File: src/rtl/renode_apb3_pkg.sv
// Shared types for the Renode APB3 completer bridge: FSM states and the
// request/response records exchanged with the Renode connection.
package renode_apb3_pkg;

  // Storage widths of the request/response records; bridge widths must not exceed them.
  localparam int ReqAddrWidth = 20;
  localparam int ReqDataWidth = 32;

  typedef enum logic [1:0] {
    S_IDLE,
    S_REQUEST,
    S_WAIT,
    S_COMPLETE
  } state_t;

  typedef struct packed {
    logic                    write;
    logic [ReqAddrWidth-1:0] addr;
    logic [ReqDataWidth-1:0] data;
  } apb3_req_t;

  typedef struct packed {
    logic                    error;
    logic [ReqDataWidth-1:0] data;
  } apb3_rsp_t;

endpackage

File: src/rtl/renode_apb3_completer_timer.sv
// Response watchdog for the Renode APB3 completer: counts cycles spent waiting on
// Renode and flags expiry once TimeoutCycles-1 is reached (count then holds).
module renode_apb3_completer_timer #(
  parameter int TimeoutCycles = 1024
) (
  input  logic clk,
  input  logic rst,
  input  logic clear,
  input  logic count_en,
  output logic expired
);

  localparam int CountWidth = $clog2(TimeoutCycles + 1);

  logic [CountWidth-1:0] count_reg;

  assign expired = (count_reg == CountWidth'(TimeoutCycles - 1));

  always_ff @(posedge clk or posedge rst) begin
    if (rst) begin
      count_reg <= '0;
    end else if (clear) begin
      count_reg <= '0;
    end else if (count_en && !expired) begin
      count_reg <= count_reg + CountWidth'(1);
    end
  end

endmodule

File: src/rtl/renode_apb3_completer_bridge.sv
// APB3 completer that forwards each transfer to Renode as one valid/ready request
// and completes the access phase on the response. `define RENODE_APB3_TIMEOUT_EN adds a response timeout.
module renode_apb3_completer_bridge
  import renode_apb3_pkg::*;
#(
  parameter int AddressWidth  = 20,
  parameter int DataWidth     = 32,
  parameter int TimeoutCycles = 1024
) (
  input  logic                    clk,
  input  logic                    rst,
  input  logic [AddressWidth-1:0] paddr,
  input  logic                    pselx,
  input  logic                    penable,
  input  logic                    pwrite,
  input  logic [DataWidth-1:0]    pwdata,
  output logic                    pready,
  output logic [DataWidth-1:0]    prdata,
  output logic                    pslverr,
  output logic                    req_valid,
  input  logic                    req_ready,
  output logic                    req_write,
  output logic [AddressWidth-1:0] req_addr,
  output logic [DataWidth-1:0]    req_wdata,
  input  logic                    rsp_valid,
  input  logic [DataWidth-1:0]    rsp_rdata,
  input  logic                    rsp_error
);

  state_t    state_reg;
  logic      late_pending_reg;
  logic      pready_reg;
  apb3_req_t req_reg;
  apb3_rsp_t rsp_reg;

  logic setup_seen;
  logic req_fire;
  logic timeout_hit;

  assign setup_seen = (state_reg == S_IDLE) && pselx && !penable;
  // An abandoned request still owes Renode a response; hold off the next one until it drains.
  assign req_valid  = (state_reg == S_REQUEST) && !late_pending_reg;
  assign req_fire   = req_valid && req_ready;

  assign req_write = req_reg.write;
  assign req_addr  = req_reg.addr[AddressWidth-1:0];
  assign req_wdata = req_reg.data[DataWidth-1:0];
  assign pready    = pready_reg;
  assign prdata    = rsp_reg.data[DataWidth-1:0];
  assign pslverr   = rsp_reg.error;

`ifdef RENODE_APB3_TIMEOUT_EN
  logic timer_expired;

  renode_apb3_completer_timer #(
    .TimeoutCycles(TimeoutCycles)
  ) u_timer (
    .clk     (clk),
    .rst     (rst),
    .clear   (setup_seen),
    .count_en((state_reg == S_REQUEST) || (state_reg == S_WAIT)),
    .expired (timer_expired)
  );

  assign timeout_hit = timer_expired;
`else
  logic unused_timeout_cfg;

  assign unused_timeout_cfg = (TimeoutCycles == 0);
  assign timeout_hit        = 1'b0;
`endif

  always_ff @(posedge clk or posedge rst) begin
    if (rst) begin
      state_reg        <= S_IDLE;
      late_pending_reg <= 1'b0;
      pready_reg       <= 1'b0;
      req_reg          <= '0;
      rsp_reg          <= '0;
    end else begin
      pready_reg <= 1'b0;
      rsp_reg    <= '0;
      case (state_reg)
        S_IDLE: begin
          if (rsp_valid) begin
            late_pending_reg <= 1'b0;
          end
          if (setup_seen) begin
            req_reg.write <= pwrite;
            req_reg.addr  <= ReqAddrWidth'(paddr);
            req_reg.data  <= pwrite ? ReqDataWidth'(pwdata) : '0;
            state_reg     <= S_REQUEST;
          end
        end
        S_REQUEST: begin
          if (rsp_valid && late_pending_reg) begin
            late_pending_reg <= 1'b0;
          end
          if (!pselx) begin
            state_reg <= S_IDLE;
            if (req_fire && !rsp_valid) begin
              late_pending_reg <= 1'b1;
            end
          end else if (req_fire && rsp_valid) begin
            state_reg     <= S_COMPLETE;
            pready_reg    <= 1'b1;
            rsp_reg.data  <= req_reg.write ? '0 : ReqDataWidth'(rsp_rdata);
            rsp_reg.error <= rsp_error;
          end else if (req_fire) begin
            state_reg <= S_WAIT;
          end else if (timeout_hit) begin
            state_reg     <= S_COMPLETE;
            pready_reg    <= 1'b1;
            rsp_reg.error <= 1'b1;
          end
        end
        S_WAIT: begin
          if (!pselx) begin
            state_reg        <= S_IDLE;
            late_pending_reg <= !rsp_valid;
          end else if (rsp_valid) begin
            state_reg     <= S_COMPLETE;
            pready_reg    <= 1'b1;
            rsp_reg.data  <= req_reg.write ? '0 : ReqDataWidth'(rsp_rdata);
            rsp_reg.error <= rsp_error;
          end else if (timeout_hit) begin
            state_reg        <= S_COMPLETE;
            pready_reg       <= 1'b1;
            rsp_reg.error    <= 1'b1;
            late_pending_reg <= 1'b1;
          end
        end
        S_COMPLETE: begin
          if (rsp_valid) begin
            late_pending_reg <= 1'b0;
          end
          state_reg <= S_IDLE;
        end
        default: begin
          state_reg <= S_IDLE;
        end
      endcase
    end
  end

endmodule

File: config.mk
export PLATFORM = asap7
export DESIGN_NAME = renode_apb3_completer_bridge
export DESIGN_NICKNAME = d
export VERILOG_FILES = /design/src/rtl/renode_apb3_pkg.sv /design/src/rtl/renode_apb3_completer_timer.sv /design/src/rtl/renode_apb3_completer_bridge.sv
export SDC_FILE = /design/constraint.sdc
export NUM_CORES = 1
export LEC_CHECK = 0
export BUFFER_PORTS_ARGS = -buffer_cell BUFx2_ASAP7_75t_R
export CORE_MARGIN = 1.2
export CORE_UTILIZATION = 45
export CORNER = BC
export DETAILED_ROUTE_END_ITERATION = 10
export GPL_TIMING_DRIVEN = 0
export PLACE_DENSITY = 0.78
export SLEW_MARGIN = 30
export SYNTH_ARGS = -nofsm -noshare
export SYNTH_HDL_FRONTEND = slang
export SYNTH_HIERARCHICAL = 1
export SYNTH_MINIMUM_KEEP_SIZE = 0
export SYNTH_SLANG_ARGS = --single-unit
File: constraint.sdc
# times in ps, capacitances in fF
create_clock -name clk -period 190 [get_ports clk]
set_clock_uncertainty 10 [all_clocks]
set_input_delay 19 -clock clk [delete_from_list [all_inputs] [get_ports clk]]
set_output_delay 19 -clock clk [all_outputs]
set_load 2 [all_outputs]
# ---- Word-level counts from Yosys, hierarchy flattened
# Index checks and enable logic that the tools add are counted.
dict set report totals {
  reg_bits 90
  inputBits 92
  out_inout_bits 88
  word_cells 58
}
dict set report classes {
  n_eq_ne 8
  n_mux 27
  reduce_logical 15
}
# op count
set op_table {}
lappend op_table {{32-bit 2-to-1 mux} 4}
lappend op_table {{33-bit 2-to-1 mux} 2}
lappend op_table {{33-bit case mux with 2 select lines} 1}
lappend op_table {{2-bit 2-to-1 mux} 6}
lappend op_table {{1-bit 2-to-1 mux} 11}
lappend op_table {{2-bit case mux with 4 select lines} 1}
lappend op_table {{1-bit logical AND} 7}
lappend op_table {{2-bit == test, second input constant} 2}
lappend op_table {{2-bit inequality test, second input constant} 2}
lappend op_table {{4-bit by 3-bit inequality test with 1-bit output, second input constant} 1}
lappend op_table {{2-bit AND reduction} 2}
lappend op_table {{1-bit zero test} 3}
lappend op_table {{3-bit inequality test, second input constant} 1}
lappend op_table {{1-bit case mux with 3 select lines} 1}
lappend op_table {{3-bit AND reduction} 1}
lappend op_table {{2-bit by 1-bit == test with 1-bit output, second input constant} 1}
lappend op_table {{2-bit zero test} 1}
lappend op_table {{2-bit by 1-bit inequality test with 1-bit output, second input constant} 1}
lappend op_table {{1-bit case mux with 2 select lines} 1}
lappend op_table {{2-bit OR reduction} 1}

# ---- Logic depth before layout (Yosys ltp)
# Gate-level depths: netlist of the first run.
dict set report depth {
  depth_word 7
  mapped_depth 7
  mapped_depth_nobuf 4
}

# ---- Worst setup path after synthesis of the first run
# No wires, ideal clock.
dict set report synth_path {
  path_type {flip-flop to flip-flop}
  startpoint {reg state_reg[0]}
  endpoint {reg rsp_reg (netlist bit prdata[10])}
  setup_ps 14.5
  t_arrival_ps 164.3
  required_ps 165.5
  path_slack_ps 1.2
  stages_incl_launch_ff 6
  n_path_buf 1
  synth_period_minus_slack_ps 188.8
  path_cell_list {DFFASRHQNx1 -> INVx1 -> AND4x2 -> OA211x2 -> BUFx6f -> AND2x4}
}
dict set report synth_via {
  elab_chain_cells 7
  word_cells_on_any_way 8
  cone_classes {eq/ne (2); mux (3); reduce/logical (3)}
}
# element line
set synth_rtl {}
lappend synth_rtl {{start, declared} renode_apb3_completer_bridge.sv:30} ;# state_t state_reg;
lappend synth_rtl {{start signal, assigned} renode_apb3_completer_bridge.sv:75} ;# state_reg <= S_IDLE;
lappend synth_rtl {{start signal, assigned} renode_apb3_completer_bridge.sv:92} ;# state_reg <= S_REQUEST;
lappend synth_rtl {{start signal, assigned} renode_apb3_completer_bridge.sv:100} ;# state_reg <= S_IDLE;
lappend synth_rtl {{2-bit by 1-bit == test with 1-bit output} {renode_apb3_completer_bridge.sv:42, renode_apb3_completer_bridge.sv:83}}
lappend synth_rtl {{1-bit logical AND} renode_apb3_completer_bridge.sv:42} ;# assign req_valid = (state_reg == S_REQUEST) && !late_pending_reg;
lappend synth_rtl {{1-bit logical AND} renode_apb3_completer_bridge.sv:43} ;# assign req_fire = req_valid && req_ready;
lappend synth_rtl {{1-bit logical AND} renode_apb3_completer_bridge.sv:104} ;# end else if (req_fire && rsp_valid) begin
lappend synth_rtl {{32-bit 2-to-1 mux} renode_apb3_completer_bridge.sv:104}
lappend synth_rtl {{33-bit 2-to-1 mux} renode_apb3_completer_bridge.sv:99} ;# if (!pselx) begin
lappend synth_rtl {{33-bit case mux with 2 select lines *} renode_apb3_completer_bridge.sv:83} ;# case (state_reg)
lappend synth_rtl {{end, declared} renode_apb3_completer_bridge.sv:34} ;# apb3_rsp_t rsp_reg;
# Every way passes the cells marked *; elsewhere a longest branch is shown, timed or not.
# A chain may end at the register's enable or synchronous reset.

# ---- Worst setup path in the final report of the first run
dict set report layout_path {
  startpoint {reg state_reg[0]}
  endpoint {reg req_reg (netlist bit req_addr[10])}
}
dict set report layout_via {
  elab_chain_cells 4
}
# element line
set layout_rtl {}
lappend layout_rtl {{2-bit zero test *} {renode_apb3_completer_bridge.sv:40, renode_apb3_completer_bridge.sv:83}}
lappend layout_rtl {{1-bit logical AND (2 in series)} renode_apb3_completer_bridge.sv:40} ;# assign setup_seen = (state_reg == S_IDLE) && pselx && !penable;
lappend layout_rtl {{2-bit AND reduction (no source line) *} --}
lappend layout_rtl {{end, declared} renode_apb3_completer_bridge.sv:33} ;# apb3_req_t req_reg;
# Marked as above.

==> flow_summary.ini, run 1 <==
[floorplanning]
die_area_um2 = 182
die_y_um = 13.5
io_pins = 180
start_util_pct = 46.6
core_um2 = 119
die_w_um = 13.5
core.rowCount = 40

[synthesis]
synth_adder_area_share_pct = 0
async_reset_ff_share_pct = 100
synth.largest_area_cell = DFFASRHQNx1
avgSynthCellArea_um2 = 0.152
synth.top_cell.area_share_pct = 61.6
synthSimpleGateAreaFrac_pct = 16.5
ys_seq_area_share_pct = 61.6
yosys-top-cells-area = DFFASRHQNx1 (62%), INVx1 (7.4%), AO21x1 (5.4%), AND3x1 (5.2%), OA21x2 (4.8%)
synthCells = 364
synth-xor-area-share_pct = 0.316
syn_area_um2 = 55.4
ys.flop_type = DFFASRHQNx1
synth_comb_area_leader = simple AND/OR/NAND/NOR gates
synth_seq_cells = 90
synth-compound-area-share_pct = 10.6
yosys_warnings = 32
yosysUniqueCellTypes = 18
yosysMostFrequentCell = INVx1
synthTopCellsByCount = INVx1 (94), DFFASRHQNx1 (90), AO21x1 (34)

[clock_tree]
htree_levels = 3
cts_tree = built
clockBufferDepth = 2
insertion_delay_ps = 48
cts_buffers = 9
cts.reportedPaths.clkPinSlew_ps = 20
cts_num_sinks = 90
clockRootBuffer = BUFx4

[setup_path]
rrSetupSlack_ps = 4
crit_family = buffers and inverters
critical_path_class = reg2reg
startpoint_type = flop
required_ps = 216
crit_buf_inv = 3
cp_slowest_stage_delay_ps = 46
crit_path_top_delay_cell = DFFASRHQNx1
crit_path_end_kind = flop
crit_top_cell = BUFx3
critical_path_arrival_ps = 211
critPathMaxFanout = 10
cp_cell_sequence = BUFx3 > NAND2x1 > OR3x1 > BUFx3 > BUFx4f > OR2x2 > OA21x2

[power_and_ir_drop]
power_density_nw_per_um2 = 17500
peakVddDrop_mv = 10.1
p_total_mw = 1.63
power_leakage_nw = 47.2

[layout]
drive_above_1_share_pct = 60.2
antennaDiodeCount = 0
nets = 957
syn_to_final_growth_pct = 67.7
fin_area_um2 = 93.0

[global_routing]
grtUsagem2_pct = 19.6
use_m4_pct = 4.70
busiest_layer = M3
grt_usage_pct = 9.79
grt_max_degree = 91
grt_pass1_vias = 4828
overflow = 0
m3_usage_pct = 20.4
grt_pass1_wl_mm = 2.29

[place]
dpl-instance-area_um2 = 74.7
port_buffers = 179
dpl.hpwl_um = 989
place.gp.congestion = 0.539

[detailed_routing]
drt-initial-drc-count = 50
finalWirelength_mm = 1.70
vias = 5326
drcViolationCount = 0
vias_per_cell = 5.61
wire_per_inst_um = 1.79
drt_first_pass_iters = 3
ant_nets = 0

[timing]
tns_ps = 0
relSlewSlack_pct = 79.9
fmax_mhz = 5380
hold_viol_final = 0
setup_viol = 0
post-route-min-period_ps = 186
worstMarginPinSlew_ps = 64.4
whs_ps = 2.52
drv_slew = 0
finalCritPeriodShare_pct = 97.8

[worst_hold_path]
hold_path.class = in2reg

[run_status]
outcome = finished, final reports clean

[run]
maxCapViolations = 0
[logic make-up (layout without fill, tap and decap cells)]
group | after synthesis | count (layout)
xor gates and xnor gates | 1 | 1
buffers and inverters | 113 | 529
other | 1 | 90
AOI/OAI and AO/OA | 62 | 62
and+or+nand+nor | 97 | 97
DFF | 90 | 90
[power by group]
| part | total, mW | switching (mW) | internal (mW) |
|---|---|---|---|
| Sequential | 0.654 | 0.0304 | 0.624 |
| Clock | 0.402 | 0.245 | 0.156 |
| Combinational | 0.570 | 0.269 | 0.301 |
[placed cells by master, fill, tap and decap left out, types with 7 or more instances in the layout]
master         n
OA21x2        26
INVx1         93
AO21x1        34
AND2x2        25
BUFx2        408
TIEHIx1       90
AND3x1        33
BUFx6f         7
DFFASRHQNx1   90
BUFx4          9
OR2x2         21
AND2x4        10
[routing by layer]
metal / wire length [µm] / part of all wire [%] / vias up
M1: - / - / 1996
M2: 512 / 30 / 2816
M3: 893 / 53 / 427
M4: 207 / 12 / 87
M5: 85 / 5.0 / 0
M6: 0 / 0 / 0
M7: 0 / 0 / -
[timing repair]
action,in CTS,in global routing
setup buffers,1,0
pin swaps,0,0
hold endpoints to repair,90,101
resized for setup,0,2
hold buffers,146,74
endpoints found under the setup margin,31,12
[metrics by stage]
step | util [%] | setup WS, ps | std cells
final | 78.1 | 4.24 | 949
after global routing | 78.1 | -0.426 | 949
after CTS | 73.1 | 4.14 | 874
after detailed placement | 62.8 | -9.02 | 712
after global placement | 62.8 | -7.62 | 712
after floorplan | - | 1.16 | 453
[worst min-delay path, stage by stage]
cell and delay, ps:
BUFx2 11, BUFx2 17, OR2x2 17, OA21x2 11
[path summary, 6_finish.rpt]
path                              startpoint            to  cells after the start
worst max-delay path            state_reg[0]  req_addr[10]                      7
worst min-delay path                  pwrite     req_write                      4
worst max register to register  state_reg[0]  req_addr[10]                      7
worst min register to register  req_wdata[4]  req_wdata[4]                      2
max in group asynchronous                rst    prdata[26]                      7
min in group asynchronous                rst     prdata[9]                      6
[final cells by class]
class | instances | area, µm²
clock buffers | 11 | 1.17
flip-flops and latches | 90 | 34.1
tie cells | 90 | 3.94
multi-input cells | 160 | 15.2
clock inverters | 4 | 0.335
fillers | 477 | 26.0
repair buffers | 402 | 29.8
inverters | 94 | 4.14
plain buffers | 18 | 1.92
well taps | 80 | 2.33
Note: power is estimated with default switching activity, not from simulation.
==> run 2: changes to the inputs <==
- ABC_AREA: default -> 1
- CAP_MARGIN: default -> 10
- CORE_UTILIZATION: 45 -> 46
- PLACE_DENSITY: 0.78 -> 0.79
==> flow_summary.ini, run 2 <==
[layout]
nets = 1018
drive_above_1_share_pct = 56.5
layout_common_cells = BUFx2 (430), INVx1 (93), DFFASRHQNx1 (90), TIEHIx1 (90), NAND2x1 (41)
antennaDiodeCount = 0
final_common_cell = BUFx2
syn_to_final_growth_pct = 68.5

[setup_path]
critPathMaxFanout = 6
critical_path_arrival_ps = 231
crit_path_end_kind = flop
critical_path_class = reg2reg
rr_startpoint = state_reg[1]
required_ps = 225
startpoint_type = flop
startpoint = state_reg[1]
rrSetupSlack_ps = -6
ff2ff_path_depth = 8
critical_path.endpoint = req_wdata[12]
worst_r2r_endpoint = req_wdata[12]

[clock_tree]
cts_num_sinks = 90
cts_buffers = 9
insertion_delay_ps = 48
cts.reportedPaths.clkPinSlew_ps = 21
clockBufferDepth = 2
cts_tree = built
clockRootBuffer = BUFx4
htree_levels = 3

[synthesis]
syn_area_um2 = 60.2
synthTopCellsByCount = INVx1 (94), DFFASRHQNx1 (90), NAND2x1 (40)
yosysMostFrequentCell = INVx1
synthCells = 384
synth_seq_cells = 90
synth.largest_area_cell = DFFASRHQNx1
yosys-top-cells-area = DFFASRHQNx1 (57%), AOI21x1 (7.4%), AO22x2 (7.0%), INVx1 (6.8%), NAND2x1 (5.8%)
yosysUniqueCellTypes = 27
ys.flop_type = DFFASRHQNx1
synth.top_cell.area_share_pct = 56.7
yosys_warnings = 32
async_reset_ff_share_pct = 100
ys_seq_area_share_pct = 56.7
avgSynthCellArea_um2 = 0.157

[floorplanning]
start_util_pct = 47.7
die_y_um = 13.8
core.rowCount = 41
die_w_um = 13.8
io_pins = 180
core_um2 = 126
die_area_um2 = 191

[timing]
hold_viol_final = 0
worstMarginPinSlew_ps = 59.8
fmax_mhz = 5110
drv_slew = 0
finalCritPeriodShare_pct = 103
setup_ws_ps = -5.66
post-route-min-period_ps = 196
relSlewSlack_pct = 81.3
setup_viol = 36
rsz0062_at_grt = true

[power_and_ir_drop]
p_total_mw = 3.04
peakVddDrop_mv = 12.4
power_leakage_nw = 49.2
power_density_nw_per_um2 = 30000

[global_routing]
grt_usage_pct = 10.2
grt_pass1_vias = 5297
grt_pass1_wl_mm = 2.51
grt_max_degree = 44
overflow = 0

[place]
place.gp.congestion = 0.566
dpl.hpwl_mm = 1.07
port_buffers = 179
place_ws_ps = 9.18

[detailed_routing]
wire_per_inst_um = 1.88
ant_nets = 0
vias_per_cell = 5.91
finalWirelength_mm = 1.91
drcViolationCount = 0
drt-initial-drc-count = 119
wl_m3_mm = 1.01
drt_first_pass_iters = 4
vias = 5990
m2Wirelength_um = 532
wl_m4_um = 203

[run_status]
violations = setup timing
outcome = finished with violations

[worst_hold_path]
hold_path.class = in2reg

[run]
maxCapViolations = 0
## run 2: cell types whose count changed after synthesis, sizes merged, moves of 21 or more
| cell | delta |
|---|---|
| AO22 | +32 |
| AND2 | -34 |
| OR2 | -21 |
| NAND2 | +44 |
| AOI21 | +38 |
| OA21 | -25 |
## run 2: what timing repair did
item,in CTS,in global routing
pin swaps,3,24
endpoints found under the setup margin,1,77
cloned,0,6
gates resized for setup,2,13
hold endpoints to repair,179,79
setup buffers,2,6
hold buffers,153,94
## run 2: how the worst min path moves through the flow
| stage | from | to | slack, ps | depth (start not counted) |
|---|---|---|---|---|
| after floorplan | rsp_valid | late_pending_reg | 5 | 1 |
| after global placement | rsp_error | pslverr | 22 | 3 |
| after detailed placement | rst | req_wdata[17] | 20 | 2 |
| after CTS | paddr[15] | req_addr[15] | -21 | 3 |
| after global routing | penable | state_reg[1] | -0.06 | 7 |
| final | penable | state_reg[1] | 0.3 | 6 |
## run 2: layer usage
| metal | vias to the layer above | global-route usage [%] |
|---|---|---|
| M7 | - | 0 |
| M1 | 2182 | - |
| M5 | 2 | 6.41 |
| M6 | 0 | 0 |
| M3 | 526 | 21.5 |
| M2 | 3122 | 19.5 |
| M4 | 158 | 2.81 |
## run 2: final cells by class
class                           instances  area [µm²]
Buffer                                 23        2.93
Clock buffer                           10        1.15
Clock inverter                          6       0.467
Fill cell                             482        24.7
Inverter                               98        4.42
Multi-Input combinational cell        174        19.0
Sequential cell                        90        34.1
Tap cell                               82        2.39
Tie cell                               90        3.94
Timing Repair Buffer                  440        33.0
## run 2: logic make-up (layout without fill, tap and decap cells)
family                 count (synthesis)  count (layout)  synth area share (%)
AND/OR/NAND/NOR                       77              79                  12.4
other                                  1              90                0.0727
flip-flops                            90              90                  56.7
buffers and inverters                121             577                  11.9
AO/OA/AOI/OAI                         95              95                  18.9
## run 2: through the flow
step	utilization, %	area [µm²]	TNS, ps	hold WS, ps	std cells
4_1_cts	73.9	93.2	-3.86	-20.7	907
6_report	80.4	101	-111	0.252	1013
3_3_place_gp	63.0	79.5	0	21.6	734
3_5_place_dp	63.6	80.2	0	19.6	736
5_1_grt	80.4	101	-399	-0.0632	1013
2_1_floorplan	-	64.1	0	5.13	473
## run 2: power breakdown
part           leakage [nW]  switching, mW  internal [mW]  total [mW]
Combinational          38.4          0.857          0.796        1.65
Sequential             9.58         0.0783          0.884       0.962
Clock                  1.24          0.256          0.167       0.424
## run 2: worst max-delay path, stage by stage, from the launching register on
cell and delay, ps:
DFFASRHQNx1 45, BUFx6f 17, BUFx6f 14, NAND2x2 12, INVx3 10, NAND2x2 18, NOR2x2 21, BUFx6f 19
AO22x2 20
==> run 3: changes to the inputs <==
- SETUP_SLACK_MARGIN: default -> 30.0
==> flow_summary.ini, run 3 (synthesized netlist as in run 2, its figures left out) <==
[global_routing]
use_m4_pct = 2.87
m3_usage_pct = 24.4
grtUsagem2_pct = 21.4
overflow = 0
busiest_layer = M3
grt_max_degree = 47
grt_usage_pct = 11.2
grt_pass1_wl_mm = 2.72
grt_pass1_vias = 5382

[power_and_ir_drop]
combPwrFrac_pct = 56.3
power_leakage_nw = 55.5
power_switching_share_pct = 37.6
peakVddDrop_mv = 11.7
p_int_mw = 2.11
seq_power_share_pct = 28.6
p_sw_mw = 1.27
pwr-share-clk_pct = 15.2
power_density_nw_per_um2 = 31900
p_total_mw = 3.39

[detailed_routing]
wire_per_inst_um = 2.01
m2Wirelength_um = 569
drt_first_pass_iters = 4
vias = 6178
finalWirelength_mm = 2.08
vias_per_cell = 5.97
ant_nets = 0
wl_m3_mm = 1.13
drt-initial-drc-count = 78
drcViolationCount = 0
wl_m4_um = 219

[setup_path]
cp_slowest_stage_delay_ps = 45
critical_path_class = reg2reg
crit_top_cell = BUFx6f
crit_path_end_kind = flop
cp_cell_sequence = BUFx6f > BUFx6f > NAND2x2 > INVx3 > NAND2x2 > NOR2x2 > BUFx6f > AO22x2
critPathMaxFanout = 5
rrSetupSlack_ps = 0.3
critical_path_arrival_ps = 223
startpoint_type = flop
crit_family = buffers and inverters
crit_path_top_delay_cell = DFFASRHQNx1
crit_buf_inv = 4
required_ps = 224

[floorplanning]
io_pins = 180
start_util_pct = 47.7
core.rowCount = 41
die_w_um = 13.8
core_um2 = 126
die_y_um = 13.8
die_area_um2 = 191

[place]
place.gp.congestion = 0.556
dpl.hpwl_mm = 1.08
port_buffers = 179

[layout]
nets = 1040
final_common_cell = BUFx2
drive_above_1_share_pct = 58.6
layout_common_cells = BUFx2 (428), INVx1 (93), DFFASRHQNx1 (90), TIEHIx1 (90), AOI21x1 (38)
final_core_util_pct = 84.1
antennaDiodeCount = 0
syn_to_final_growth_pct = 76.3
fillers = 461

[run_status]
outcome = finished, final reports clean

[timing]
whs_ps = 3.01
drv_slew = 0
worstMarginPinSlew_ps = 68.1
rsz0062_at_grt = true
post-route-min-period_ps = 190
finalCritPeriodShare_pct = 99.8
setup_viol = 0
fmax_mhz = 5270
relSlewSlack_pct = 78.7
hold_viol_final = 0

[clock_tree]
cts_buffers = 9
htree_levels = 3
clockRootBuffer = BUFx4
clockBufferDepth = 2
cts_num_sinks = 90
cts.reportedPaths.clkPinSlew_ps = 20
cts_tree = built
insertion_delay_ps = 48

[run]
maxCapViolations = 0

[worst_hold_path]
hold_path.class = in2reg
## run 3: cell count changes in the layout (fill, tap and decap cells not counted), sizes merged
cell,before,now
INV,104,100
BUF,473,499
## run 3: metrics by stage
stage | instances | TNS [ps] | cell area (µm²) | setup WS, ps
after CTS | 934 | -0.369 | 97.9 | -0.325
after detailed placement | 736 | 0 | 80.6 | 5.13
after floorplan | 473 | 0 | 64.5 | 20.7
after global placement | 734 | 0 | 79.9 | 7.64
after global routing | 1035 | -72.5 | 106 | -6.08
final | 1035 | 0 | 106 | 0.337
## run 3: final timing paths
check,cells after the start,to,from
setup / recovery,8,req_wdata[9],state_reg[1]
hold / removal,5,late_pending_reg,req_ready
setup reg to reg,8,req_wdata[9],state_reg[1]
hold reg to reg,1,late_pending_reg,late_pending_reg
max in group asynchronous,6,req_addr[8],rst
min in group asynchronous,6,req_wdata[14],rst
## run 3: area by class of cell
cell class | count | area [µm²] | area share, %
repair buffers | 462 | 35.9 | 33.9
flip-flops and latches | 90 | 34.1 | 32.2
multi-input cells | 174 | 19.5 | 18.4
inverters | 98 | 4.46 | 4.21
tie cells | 90 | 3.94 | 3.71
plain buffers | 23 | 3.67 | 3.46
well taps | 82 | 2.39 | 2.25
clock buffers | 14 | 1.92 | 1.81
clock inverters | 2 | 0.160 | 0.151
## run 3: repair_timing
item	in CTS	in global routing
setup buffers	13	7
pin swaps	16	15
setup endpoints to repair	87	91
cloned	12	4
hold buffers	157	90
resized for setup	39	22
hold endpoints to repair	179	78
## run 3: worst reg2reg max path, stage delays in order (launching register included)
cell and delay [ps]:
DFFASRHQNx1 45, BUFx6f 18, BUFx6f 14, NAND2x2 9, INVx3 8, NAND2x2 18, NOR2x2 22, BUFx6f 21
AO22x2 20
## run 3: metal layers
metal | share of wire [%] | vias to the layer above
M7 | 0 | -
M6 | 0 | 0
M2 | 27 | 3223
M4 | 11 | 154
M3 | 54 | 575
M1 | - | 2226
M5 | 7.9 | 0
## run 3: power groups by stage
stage	sequential (mW)	combinational, mW	clock [mW]
final	0.967	1.90	0.514
after global routing	0.972	1.96	0.534
after CTS	0.959	1.72	0.511
after detailed placement	0.978	1.42	0
after global placement	0.975	1.40	0
after floorplan	0.968	1.04	0
